File: config.mk
export PLATFORM = asap7
export DESIGN_NAME = time_base_timer
export DESIGN_NICKNAME = d
export VERILOG_FILES = /design/src/rtl/time_base_timer.sv
export SDC_FILE = /design/constraint.sdc
export NUM_CORES = 1
export LEC_CHECK = 0
export ABC_AREA = 1
export BUFFER_PORTS_ARGS = -buffer_cell BUFx3_ASAP7_75t_R
export CAP_MARGIN = 20
export CORE_UTILIZATION = 65
export CORNER = BC
export DETAILED_ROUTE_END_ITERATION = 8
export GPL_TIMING_DRIVEN = 0
export PLACE_DENSITY = 0.87
export SLEW_MARGIN = 20
export SYNTH_ARGS = -nofsm -noshare
export SYNTH_HDL_FRONTEND = slang
export SYNTH_SLANG_ARGS = --single-unit
File: constraint.sdc
# times in ps, capacitances in fF
create_clock -name clk -period 580 [get_ports clk]
set_input_delay 0 -clock clk [delete_from_list [all_inputs] [get_ports clk]]
set_output_delay 0 -clock clk [all_outputs]
set_load 0.5 [all_outputs]
File: src/rtl/time_base_timer.sv
// time_base_timer
//   Time base for the receiver clock domain. A prescaler divides clk down to
//   1 us, then cascaded decimal counters derive 1 ms and 1 s. Each tick is a
//   registered single-cycle pulse intended as a clock enable. NUM_CH
//   independent ms-resolution interval timers provide one-shot or periodic
//   timeout events.
//
// Ports:
//   clk          system clock, rising edge
//   rst_n        asynchronous active-low reset
//   run          global enable; 0 freezes prescaler, us/ms counters and channel counts
//   us_tick      one-cycle pulse every 1 us
//   ms_tick      one-cycle pulse every 1 ms
//   s_tick       one-cycle pulse every 1 s
//   ch_start     per-channel start/restart pulse (samples ch_periodic, ch_period)
//   ch_stop      per-channel stop pulse (highest priority)
//   ch_periodic  per-channel mode: 1 = auto-reload, 0 = one-shot
//   ch_period    packed periods in ms, channel i at [i*PERIOD_W +: PERIOD_W]
//   ch_busy      channel is counting
//   ch_expire    one-cycle expiry pulse, aligned with ms_tick
//   ch_flag      sticky expiry flag
//   ch_ack       clears ch_flag (an expiry in the same cycle wins)
module time_base_timer #(
    parameter int CLK_FREQ = 100_000_000,
    parameter int NUM_CH   = 4,
    parameter int PERIOD_W = 16
) (
    input  logic                         clk,
    input  logic                         rst_n,
    input  logic                         run,
    output logic                         us_tick,
    output logic                         ms_tick,
    output logic                         s_tick,
    input  logic [NUM_CH-1:0]            ch_start,
    input  logic [NUM_CH-1:0]            ch_stop,
    input  logic [NUM_CH-1:0]            ch_periodic,
    input  logic [NUM_CH*PERIOD_W-1:0]   ch_period,
    output logic [NUM_CH-1:0]            ch_busy,
    output logic [NUM_CH-1:0]            ch_expire,
    output logic [NUM_CH-1:0]            ch_flag,
    input  logic [NUM_CH-1:0]            ch_ack
);

    localparam int DIV = CLK_FREQ / 1_000_000;
    localparam int PW  = (DIV > 1) ? $clog2(DIV) : 1;
    localparam logic [PERIOD_W-1:0] ONE_MS  = {{(PERIOD_W-1){1'b0}}, 1'b1};
    localparam logic [PERIOD_W-1:0] ZERO_MS = {PERIOD_W{1'b0}};

    logic [PW-1:0] presc_r;
    logic [9:0]    us_cnt_r;
    logic [9:0]    ms_cnt_r;
    logic          us_stb_s;
    logic          ms_stb_s;
    logic          s_stb_s;
    logic          us_tick_r;
    logic          ms_tick_r;
    logic          s_tick_r;

    // Strobe decode: each stage fires on the terminal count of every stage below it.
    always_comb begin
        us_stb_s = run && (presc_r == PW'(DIV - 1));
        ms_stb_s = us_stb_s && (us_cnt_r == 10'd999);
        s_stb_s  = ms_stb_s && (ms_cnt_r == 10'd999);
    end

    // Prescaler: 0..DIV-1 while run, holds its phase while run is low.
    always_ff @(posedge clk or negedge rst_n) begin
        if (!rst_n) begin
            presc_r <= {PW{1'b0}};
        end else if (run) begin
            if (presc_r == PW'(DIV - 1)) begin
                presc_r <= {PW{1'b0}};
            end else begin
                presc_r <= presc_r + PW'(1'b1);
            end
        end
    end

    // Microsecond counter 0..999, advances on each us strobe.
    always_ff @(posedge clk or negedge rst_n) begin
        if (!rst_n) begin
            us_cnt_r <= 10'd0;
        end else if (us_stb_s) begin
            if (us_cnt_r == 10'd999) begin
                us_cnt_r <= 10'd0;
            end else begin
                us_cnt_r <= us_cnt_r + 10'd1;
            end
        end
    end

    // Millisecond counter 0..999, advances on each ms strobe.
    always_ff @(posedge clk or negedge rst_n) begin
        if (!rst_n) begin
            ms_cnt_r <= 10'd0;
        end else if (ms_stb_s) begin
            if (ms_cnt_r == 10'd999) begin
                ms_cnt_r <= 10'd0;
            end else begin
                ms_cnt_r <= ms_cnt_r + 10'd1;
            end
        end
    end

    // Registered tick outputs, one cycle behind the internal strobes.
    always_ff @(posedge clk or negedge rst_n) begin
        if (!rst_n) begin
            us_tick_r <= 1'b0;
            ms_tick_r <= 1'b0;
            s_tick_r  <= 1'b0;
        end else begin
            us_tick_r <= us_stb_s;
            ms_tick_r <= ms_stb_s;
            s_tick_r  <= s_stb_s;
        end
    end

    assign us_tick = us_tick_r;
    assign ms_tick = ms_tick_r;
    assign s_tick  = s_tick_r;

    for (genvar i = 0; i < NUM_CH; i++) begin : ch_g
        logic [PERIOD_W-1:0] period_s;
        logic                load_s;
        logic                expire_s;
        logic                busy_r;
        logic                periodic_r;
        logic                expire_r;
        logic                flag_r;
        logic [PERIOD_W-1:0] remaining_r;
        logic [PERIOD_W-1:0] period_r;

        assign period_s = ch_period[i*PERIOD_W +: PERIOD_W];

        // Decode this cycle's channel event; stop beats start beats the ms strobe.
        always_comb begin
            load_s   = ch_start[i] && (period_s != ZERO_MS);
            expire_s = 1'b0;
            if (!ch_stop[i] && !load_s && ms_stb_s && busy_r && (remaining_r == ONE_MS)) begin
                expire_s = 1'b1;
            end else begin
                expire_s = 1'b0;
            end
        end

        // Channel counter: remaining never goes below 1 while busy; a periodic
        // channel reloads on expiry, a one-shot channel goes idle.
        always_ff @(posedge clk or negedge rst_n) begin
            if (!rst_n) begin
                busy_r      <= 1'b0;
                periodic_r  <= 1'b0;
                remaining_r <= ZERO_MS;
                period_r    <= ZERO_MS;
            end else if (ch_stop[i]) begin
                busy_r <= 1'b0;
            end else if (load_s) begin
                busy_r      <= 1'b1;
                periodic_r  <= ch_periodic[i];
                remaining_r <= period_s;
                period_r    <= period_s;
            end else if (expire_s) begin
                if (periodic_r) begin
                    remaining_r <= period_r;
                end else begin
                    busy_r <= 1'b0;
                end
            end else if (ms_stb_s && busy_r) begin
                remaining_r <= remaining_r - ONE_MS;
            end
        end

        // Expiry pulse and sticky flag; a same-cycle ack loses against a new expiry.
        always_ff @(posedge clk or negedge rst_n) begin
            if (!rst_n) begin
                expire_r <= 1'b0;
                flag_r   <= 1'b0;
            end else begin
                expire_r <= expire_s;
                if (expire_s) begin
                    flag_r <= 1'b1;
                end else if (ch_ack[i]) begin
                    flag_r <= 1'b0;
                end
            end
        end

        assign ch_busy[i]   = busy_r;
        assign ch_expire[i] = expire_r;
        assign ch_flag[i]   = flag_r;
    end

endmodule

==> results of run 1 <==
==> cells in the final DEF (no fill, tap or decap), drive strengths merged, types with 34 or more instances in the layout <==
| cell type | count |
|---|---|
| AND2 | 44 |
| AND3 | 34 |
| AO21 | 79 |
| AOI21 | 46 |
| BUF | 564 |
| DFFASRHQN | 174 |
| INV | 194 |
| NAND2 | 173 |
| NOR2 | 236 |
| OA21 | 36 |
| OAI21 | 189 |
| TIEHI | 174 |
| XOR2 | 39 |
==> state kept, by name (all words and copies together) (netlist names) <==
signal,count
ch_g.period_r,64
ch_g.remaining_r,64
ms_cnt_r,10
us_cnt_r,10
presc_r,7
ch_g.busy_r,4
ch_g.expire_r,4
ch_g.flag_r,4
ch_g.periodic_r,4
ms_tick,1
s_tick,1
us_tick,1
==> logic make-up after synthesis <==
group / count (synthesis) / synth area share, %
flip-flops: 174 / 38.1
XOR/XNOR: 40 / 3.70
AND/OR/NAND/NOR: 534 / 28.7
AO/OA/AOI/OAI: 355 / 22.3
buffers and inverters: 241 / 7.13
other: 1 / 0.0252
==> per-stage QoR <==
stage,area [um2],worst slack (ps),total power [W],util (%)
2_1_floorplan,181,322,0.000932,-
3_3_place_gp,193,294,0.000998,73.2
3_5_place_dp,193,290,0.00101,73.5
4_1_cts,226,275,0.00147,86.0
5_1_grt,229,255,0.00154,87.0
6_report,229,266,0.00150,87.0
==> cell type report <==
class                   count  area, um2  area share, %
plain buffers              52       4.04           1.76
clock buffers              18       3.44           1.50
clock inverters            14       3.48           1.52
inverters                 189       8.31           3.63
multi-input cells         929       94.9           41.4
flip-flops and latches    174       66.0           28.8
well taps                 120       3.50           1.53
tie cells                 174       7.61           3.32
repair buffers            494       38.0           16.6
==> power by group through the flow <==
stage	combinational, W	clock (W)	sequential (W)
global route	0.000604	0.000410	0.000523
global placement	0.000473	0	0.000525
floorplan	0.000416	0	0.000517
detailed placement	0.000482	0	0.000524
CTS	0.000554	0.000398	0.000516
finish	0.000585	0.000400	0.000520
==> tightest hold or removal path: cells and delay by family <==
family / cells / cell delay [ps]
buffers and inverters: 3 / 36
AND/OR/NAND/NOR: 1 / 25
AO/OA/AOI/OAI: 2 / 16
==> metal layers <==
| metal | GRT usage [%] | vias up | part of all wire, % |
|---|---|---|---|
| M1 | - | 5453 | - |
| M2 | 34.2 | 8089 | 28 |
| M3 | 35.5 | 1615 | 54 |
| M4 | 3.18 | 190 | 14 |
| M5 | 3.75 | 4 | 3.4 |
| M6 | 0 | 2 | 0 |
| M7 | 0.117 | - | 0.064 |
==> how the worst min path moves through the flow <==
stage             startpoint                      to  slack [ps]  depth (start not counted)
6_report          ch_stop[1]  ch_g[1].remaining_r[4]        -0.4                          6
5_1_grt        ch_period[25]     ch_g[1].period_r[9]           2                          6
4_1_cts            ch_ack[0]          ch_g[0].flag_r         -28                          5
3_5_place_dp       ch_ack[1]          ch_g[1].flag_r           7                          2
3_3_place_gp       ch_ack[0]          ch_g[0].flag_r           6                          2
2_1_floorplan          rst_n          ch_g[0].busy_r         -17                          0
==> timing repair <==
item                                   in CTS  in global routing
endpoints found under the hold margin     266                 31
setup buffers                               0                  0
resized for setup                           0                  0
hold buffers                              356                 39
==> flow_summary.yaml, run 1 <==
placed_design:
  dp.cells: 1737
  port-buffer-count: 97
  gp_congestion: 0.580
  dp.final_hpwl_um: 2390
status:
  failed_checks: "negative hold slack"
  status: "finished with violations"
power_and_ir_drop:
  pwr-share-seq_pct: 34.5
  net-switching-power_w: 0.000605
  internal-power_w: 0.000900
  powerDensity_nw_per_um2: 6570
  p_clk_share_pct: 26.6
  p_leak_nw: 117
  p_sw_share_pct: 40.2
  ir_worst_vdd_mv: 5.37
  pwr-share-comb_pct: 38.9
route:
  first_iter_violations: 360
  routed_via_density: 7.09
  drcViolationCount: 0
  wl_m2_um: 1340
  drt_wl_total_um: 4710
  via_count: 15400
  wl_per_cell_um: 2.17
  drtAntennaViolNets: 0
  wl_m3_um: 2550
  first_pass_iters: 4
  wl_m4_um: 657
setup_path:
  crit_path_frequent_cell: "OAI21x1"
  path_class: "reg2reg"
  cp_top_family: "simple AND/OR/NAND/NOR gates"
  r2r_end: "ch_g[2].remaining_r[12]"
  crit_arrival_ps: 375
  reg2reg_depth: 11
  critPathLaunchType: "flop"
  end_kind: "flop"
  slowest_delay_ps: 51
  critPathBufInv: 2
  worstPathMaxFanout: 10
  reg2reg_slack_ps: 266
  cp_cell_sequence: "NOR2x1 > NAND2x1 > NOR2x2 > NAND2x2 > NOR2x2 > NAND2x2 > OAI21x1 > BUFx6f > OAI21x1 > OAI21x1 > BUFx2"
  timing.rr.start: "us_cnt_r[6]"
  crit_start: "us_cnt_r[6]"
  crit_path_top_delay_cell: "DFFASRHQNx1"
  worst-path-stages: 11
  crit_end: "ch_g[2].remaining_r[12]"
  required_ps: 640
timing:
  max_freq_ghz: 3.18
  fin_crit_ps: 314
  slew_headroom_pct: 41.4
  clock_skew_ps: 7.45
  tightest_slew_ps: 188
  setup_viol: 0
  drv_slew: 0
  fin_tns_setup_ps: 0
  whs_ps: -0.412
  finalHoldViolCount: 1
  finalCritPeriodShare_pct: 54.2
  rsz0062_at_grt: "false"
logic_synthesis:
  ys_warn_count: 1
  syn_area_per_cell_um2: 0.129
  synthTopCellsByArea: "DFFASRHQNx1 (38%), OAI21x1 (13%), NOR2x1 (12%), NAND2x1 (8.5%), INVx1 (4.7%)"
  synth_area_um2: 173
  synth.distinct_cells: 32
  synth.top_cells.by_count: "NOR2x1 (232), OAI21x1 (189), INVx1 (187), DFFASRHQNx1 (174), NAND2x1 (168)"
  ys.flop_type: "DFFASRHQNx1"
  yosysTopAreaCellShare_pct: 38.1
  yosysSeqAreaShare_pct: 38.1
  yosysMostFrequentCell: "NOR2x1"
  synth_async_sr_flop_share_pct: 100
  synthCells: 1345
  synth-seq-cells: 174
  synth_area_leader_cell: "DFFASRHQNx1"
clocking:
  clk_latency_ps: 68
  root_buffer: "BUFx4"
  numCtsBuffers: 17
  tritoncts: "done"
  cts_sinks: 174
  cts_max_level: 4
  cts-root-to-sink-buffers: 2
  cts.clk_slew.worst_paths_ps: 19
floorplan:
  core_um2: 263
  die_h_um: 18.3
  io_pins: 98
  rows: 60
  initial_utilization_pct: 65.8
  fp.dieW_um: 18.3
  design.die.area_um2: 336
global_route:
  grt_util_all_layers_pct: 15.8
  grt_pass1_vias: 14200
  grt_overflow_total: 0
  grt_pass1_wl_um: 7030
  grt_max_degree: 70
final_layout:
  diodes: 0
  fin_cells: 2164
  fin_nets: 2114
  nFillCells: 877
  drive_gt1_share_pct: 35.0
  areaGrowthSynthToFinish_pct: 32.3
run:
  cap_violations: 0
worst_hold_path:
  hp-class: "in2reg"
Power figures use the tool's default switching activity.
==> inputs of run 2 (changes only) <==
--- a/config.mk
+++ b/config.mk
@@ -8,11 +8,11 @@
 export ABC_AREA = 1
 export BUFFER_PORTS_ARGS = -buffer_cell BUFx3_ASAP7_75t_R
 export CAP_MARGIN = 20
-export CORE_UTILIZATION = 65
+export CORE_UTILIZATION = 61
 export CORNER = BC
 export DETAILED_ROUTE_END_ITERATION = 8
 export GPL_TIMING_DRIVEN = 0
-export PLACE_DENSITY = 0.87
+export PLACE_DENSITY = 0.82
 export SLEW_MARGIN = 20
 export SYNTH_ARGS = -nofsm -noshare
 export SYNTH_HDL_FRONTEND = slang
==> constraint.sdc (replaced) <==
# times in ps, capacitances in fF
create_clock -name clk -period 330 [get_ports clk]
set_input_delay 0 -clock clk [delete_from_list [all_inputs] [get_ports clk]]
set_output_delay 0 -clock clk [all_outputs]
set_load 0.5 [all_outputs]
==> run 2 against run 1 <==
Compared with the run above:
- the flow now finishes without violations
- design area hardly changed
- critical path depth did not move
- critical path type unchanged
- critical endpoint is now ch_g[2].remaining_r[6]
- global-route usage shrank 1.9 points
- first-iteration DRC count down 0.28%
- clock power is 73% higher
- sequential power is 75% higher
- setup slack worse by 250 ps
- count of clock-buffer cells in the layout is the same
- via count shrank 3.0%
- core utilization shrank 5.5 points
- combinational power increased by 73%
- die area up 5.8%
==> flow_summary.yaml, run 2 (synthesized netlist as in run 1, its figures left out) <==
status:
  status: "finished, final reports clean"
placed_design:
  dp.final_hpwl_um: 2420
  dpl_cell_area_um2: 194
  place_ws_ps: 35.0
  port-buffer-count: 97
  gp_congestion: 0.569
clocking:
  cts.clk_slew.worst_paths_ps: 15
  numCtsBuffers: 17
  cts-root-to-sink-buffers: 2
  cts_resized: 0
  cts_setup_buffers: 0
  cts_max_level: 4
  cts_sinks: 174
  tritoncts: "done"
  clk_latency_ps: 66
  root_buffer: "BUFx4"
setup_path:
  required_ps: 391
  reg2reg_slack_ps: 11
  critPathLaunchType: "flop"
  timing.rr.start: "presc_r[0]"
  slowest_delay_ps: 58
  cp_cell_sequence: "NOR2x2 > NAND2x2 > NOR3x2 > NAND2x2 > NOR2x2 > NAND2x2 > OAI21x1 > BUFx6f > OAI21x1 > OAI21x1 > BUFx2"
  critPathBufInv: 2
  path_class: "reg2reg"
  reg2reg_depth: 11
  worstPathMaxFanout: 10
  crit_path_top_delay_cell: "DFFASRHQNx1"
  cp_top_family: "simple AND/OR/NAND/NOR gates"
  end_kind: "flop"
  crit_arrival_ps: 380
  r2r_end: "ch_g[2].remaining_r[6]"
global_route:
  m2_usage_pct: 30.6
  grt_max_degree: 72
  grt_util_m4_pct: 2.57
  grt_pass1_wl_um: 6570
  grt_busiest_layer: "M3"
  grt_util_all_layers_pct: 13.9
  grt_use_m3_pct: 30.6
  grt_pass1_vias: 13800
  grt_overflow_total: 0
route:
  drcViolationCount: 0
  wl_m3_um: 2380
  via_count: 14900
  wl_m4_um: 496
  drt_wl_total_um: 4360
  wl_per_cell_um: 2.00
  wl_m2_um: 1320
  first_iter_violations: 359
  drtAntennaViolNets: 0
  first_pass_iters: 4
  routed_via_density: 6.84
final_layout:
  areaGrowthSynthToFinish_pct: 32.4
  fin_nets: 2123
  reg_top3: "ch_g.period_r (64), ch_g.remaining_r (64)"
  final_common_cell: "BUFx2"
  layout_common_cells: "BUFx2 (449), NOR2x1 (232), OAI21x1 (189), INVx1 (187)"
  drive_gt1_share_pct: 35.3
  diodes: 0
  stdcell_area_um2: 229
run:
  cap_violations: 0
timing:
  finalHoldViolCount: 0
  finalCritPeriodShare_pct: 96.6
  fin_tns_setup_ps: 0
  whs_ps: 0.327
  max_freq_ghz: 3.14
  clock_skew_ps: 6.13
  setup_viol: 0
  fin_ws_ps: 11.2
  drv_slew: 0
  tightest_slew_ps: 184
  rsz0062_at_grt: "false"
  slew_headroom_pct: 42.6
  fin_crit_ps: 319
floorplan:
  io_pins: 98
  initial_utilization_pct: 61.6
  design.die.area_um2: 355
  fp.dieW_um: 18.9
  core_um2: 281
  die_h_um: 18.9
  rows: 62
power_and_ir_drop:
  powerDensity_nw_per_um2: 11400
  ir_worst_vdd_mv: 5.54
  total_power_w: 0.00262
  p_leak_nw: 118
worst_hold_path:
  hp-class: "in2async"
## run 2: cell types whose count changed in the layout (fill, tap and decap cells not counted), sizes merged
| cell | change |
|---|---|
| CKINVDC | -3 |
| INV | +3 |
| BUF | +9 |
## run 2: power by group
group / total [W] / switching [W] / internal [W]
Combinational: 0.00101 / 0.000549 / 0.000465
Clock: 0.000691 / 0.000356 / 0.000334
Sequential: 0.000911 / 0.000123 / 0.000789
Total: 0.00262 / 0.00103 / 0.00159
## run 2: worst max-delay path by stage
stage | startpoint | endpoint | cells past startpoint
floorplan | presc_r[0] | ch_g[3].remaining_r[10] | 9
global placement | presc_r[0] | ch_g[1].remaining_r[12] | 10
detailed placement | presc_r[3] | ch_g[1].remaining_r[12] | 10
CTS | presc_r[3] | ch_g[2].remaining_r[11] | 11
global route | presc_r[3] | ch_g[2].remaining_r[12] | 11
finish | presc_r[0] | ch_g[2].remaining_r[6] | 11
## run 2: area by class of cell
cell class	instances	area, um2
sequential	174	66.0
clock buffer	18	3.54
inverter	189	8.31
fill	1076	51.8
tap	124	3.62
clock inverter	14	2.71
buffer	52	4.04
tie	174	7.61
multi-input combinational	929	94.9
timing repair buffer	503	38.6
## run 2: stage by stage
step / instances / utilization [%]
after CTS: 2129 / 80.3
after floorplan: 1518 / -
after global placement: 1739 / 68.6
after detailed placement: 1741 / 68.9
after global routing: 2177 / 81.6
final: 2177 / 81.6
## run 2: what timing repair did
action	4_1_cts	5_1_grt
endpoints found under the setup margin	0	0
hold buffers	356	48
hold endpoints to repair	257	39
## run 2: worst min-delay path: stages
cell   delay [ps]
BUFx2          10
BUFx2          11
BUFx2          11
BUFx5          14
BUFx2          45
## run 2: routing by layer
layer / part of all wire [%] / vias to the layer above
M3: 55 / 1275
M7: 0.14 / -
M6: 0.023 / 4
M2: 30 / 7984
M1: - / 5471
M4: 11 / 158
M5: 3.6 / 6
==> inputs of run 3 (changes only) <==
--- a/config.mk
+++ b/config.mk
@@ -8,11 +8,11 @@
 export ABC_AREA = 1
 export BUFFER_PORTS_ARGS = -buffer_cell BUFx3_ASAP7_75t_R
 export CAP_MARGIN = 20
-export CORE_UTILIZATION = 61
+export CORE_UTILIZATION = 57
 export CORNER = BC
 export DETAILED_ROUTE_END_ITERATION = 8
 export GPL_TIMING_DRIVEN = 0
-export PLACE_DENSITY = 0.82
+export PLACE_DENSITY = 0.78
 export SLEW_MARGIN = 20
 export SYNTH_ARGS = -nofsm -noshare
 export SYNTH_HDL_FRONTEND = slang
==> constraint.sdc (replaced) <==
# times in ps, capacitances in fF
create_clock -name clk -period 300 [get_ports clk]
set_input_delay 0 -clock clk [delete_from_list [all_inputs] [get_ports clk]]
set_output_delay 0 -clock clk [all_outputs]
set_load 0.5 [all_outputs]
==> run 3 against run 2 <==
Compared with the run above:
- critical endpoint is now ch_g[0].remaining_r[6]
- clock power rose by 13%
- register-to-register slack barely moved
- wire length fell by 9.9%
- design area fell by 0.47%
==> flow_summary.yaml, run 3 (synthesized netlist as in run 1, its figures left out) <==
status:
  status: "finished, final reports clean"
setup_path:
  crit_arrival_ps: 338
  crit_path_frequent_cell: "NOR2x1"
  critPathLaunchType: "flop"
  worstPathMaxFanout: 10
  path_class: "reg2reg"
  cp_cell_sequence: "INVx2 > NOR2x1 > NAND2x2 > NOR3x2 > NAND3x1 > NOR2x1 > AOI21x1 > NAND2x1 > BUFx6f > OAI21x1"
  crit_path_top_delay_cell: "DFFASRHQNx1"
  required_ps: 350
  end_kind: "flop"
  slowest_delay_ps: 52
clocking:
  clk_latency_ps: 67
  root_buffer: "BUFx4"
  cts-root-to-sink-buffers: 2
  cts.clk_slew.worst_paths_ps: 13
  numCtsBuffers: 17
  cts_sinks: 174
  cts_max_level: 4
  tritoncts: "done"
power_and_ir_drop:
  ir_worst_vdd_mv: 5.03
  total_power_w: 0.00287
  powerDensity_nw_per_um2: 12600
  p_leak_nw: 118
route:
  via_count: 14300
  drcViolationCount: 0
  first_iter_violations: 275
  drtAntennaViolNets: 0
  routed_via_density: 6.56
  first_pass_iters: 4
  wl_per_cell_um: 1.81
  drt_wl_total_um: 3930
timing:
  drv_slew: 0
  fin_ws_ps: 11.4
  whs_ps: 0.189
  clock_skew_ps: 5.91
  tightest_slew_ps: 216
  fin_tns_setup_ps: 0
  rsz0062_at_grt: "false"
  slew_headroom_pct: 32.4
  max_freq_ghz: 3.47
  finalCritPeriodShare_pct: 96.2
  finalHoldViolCount: 0
  setup_viol: 0
  fin_crit_ps: 289
floorplan:
  io_pins: 98
  initial_utilization_pct: 57.7
  die_h_um: 19.4
  fp.dieW_um: 19.4
  core_um2: 300
  rows: 64
  design.die.area_um2: 378
final_layout:
  final_common_cell: "BUFx2"
  fin_nets: 2118
  diodes: 0
  reg_top3: "ch_g.period_r (64), ch_g.remaining_r (64)"
  layout_common_cells: "BUFx2 (441), NOR2x1 (231), OAI21x1 (189), INVx1 (187)"
  areaGrowthSynthToFinish_pct: 31.7
  drive_gt1_share_pct: 35.2
  fin_cells: 2176
global_route:
  grt_pass1_wl_um: 6210
  grt_overflow_total: 0
  grt_pass1_vias: 13200
  grt_util_all_layers_pct: 12.4
  grt_max_degree: 65
placed_design:
  gp_congestion: 0.561
  dp.final_hpwl_um: 2420
  dp.cells: 1745
  place_ws_ps: 8.06
  port-buffer-count: 97
run:
  cap_violations: 0
worst_hold_path:
  hp-class: "in2async"
-- run 3: changes by cell type in the layout (fill, tap and decap cells not counted), moves of 2 or more --
| cell | delta |
|---|---|
| BUFx2 | -8 |
| INVx4 | +5 |
| BUFx3 | +4 |
| CKINVDCx5p33 | -3 |
| CKINVDCx6p67 | -3 |
| INVx3 | -3 |
| BUFx12 | +2 |
-- run 3: timing repair --
item / in CTS / in global routing
setup buffers: 0 / 4
endpoints found under the hold margin: 262 / 27
gates resized for setup: 0 / 2
hold buffers: 356 / 39
endpoints found under the setup margin: 0 / 33
-- run 3: worst paths after layout --
path	startpoint	endpoint	slack, ps	depth (start not counted)
max	presc_r[2]	ch_g[0].remaining_r[6]	11	10
min	rst_n	ch_g[3].period_r[10]	0.2	4
max reg2reg	presc_r[2]	ch_g[0].remaining_r[6]	11	10
min reg2reg	ch_g[1].flag_r	ch_g[1].flag_r	39	1
max in group asynchronous	rst_n	ch_g[2].remaining_r[11]	153	6
min in group clk	run	presc_r[0]	3	6
-- run 3: through the flow --
stage	utilization [%]	instance area (um2)
after floorplan	-	181
after global placement	64.2	193
after detailed placement	64.5	194
after CTS	74.8	225
after global routing	76.0	228
final	76.0	228
-- run 3: layout make-up --
cell class	count	area, um2
multi-input cells	929	95.1
fillers	1354	72.3
flip-flops and latches	174	66.0
repair buffers	498	38.3
inverters	189	8.31
tie cells	174	7.61
clock buffers	22	4.26
plain buffers	52	4.04
well taps	128	3.73
clock inverters	10	0.919
-- run 3: critical path, delay by kind of cell (launching register included) --
kind,cells,cell delay (ps)
AOI/OAI and AO/OA,2,30
and+or+nand+nor,6,140
DFF,1,52
buffers and inverters,2,42
-- run 3: power by group --
| group | switching [W] | leakage (nW) | internal, W |
|---|---|---|---|
| Clock | 0.000363 | 4.71 | 0.000416 |
| Sequential | 0.000131 | 20.0 | 0.000868 |
| Combinational | 0.000590 | 93.2 | 0.000507 |
-- run 3: layer usage --
metal  global-route usage, %  vias up  wire (um)
M7                         0        -          0
M6                         0        0          0
M5                      2.60        0         88
M4                      3.16       85        402
M3                      27.0      928       2100
M2                      27.3     7809       1340
M1                         -     5462          -
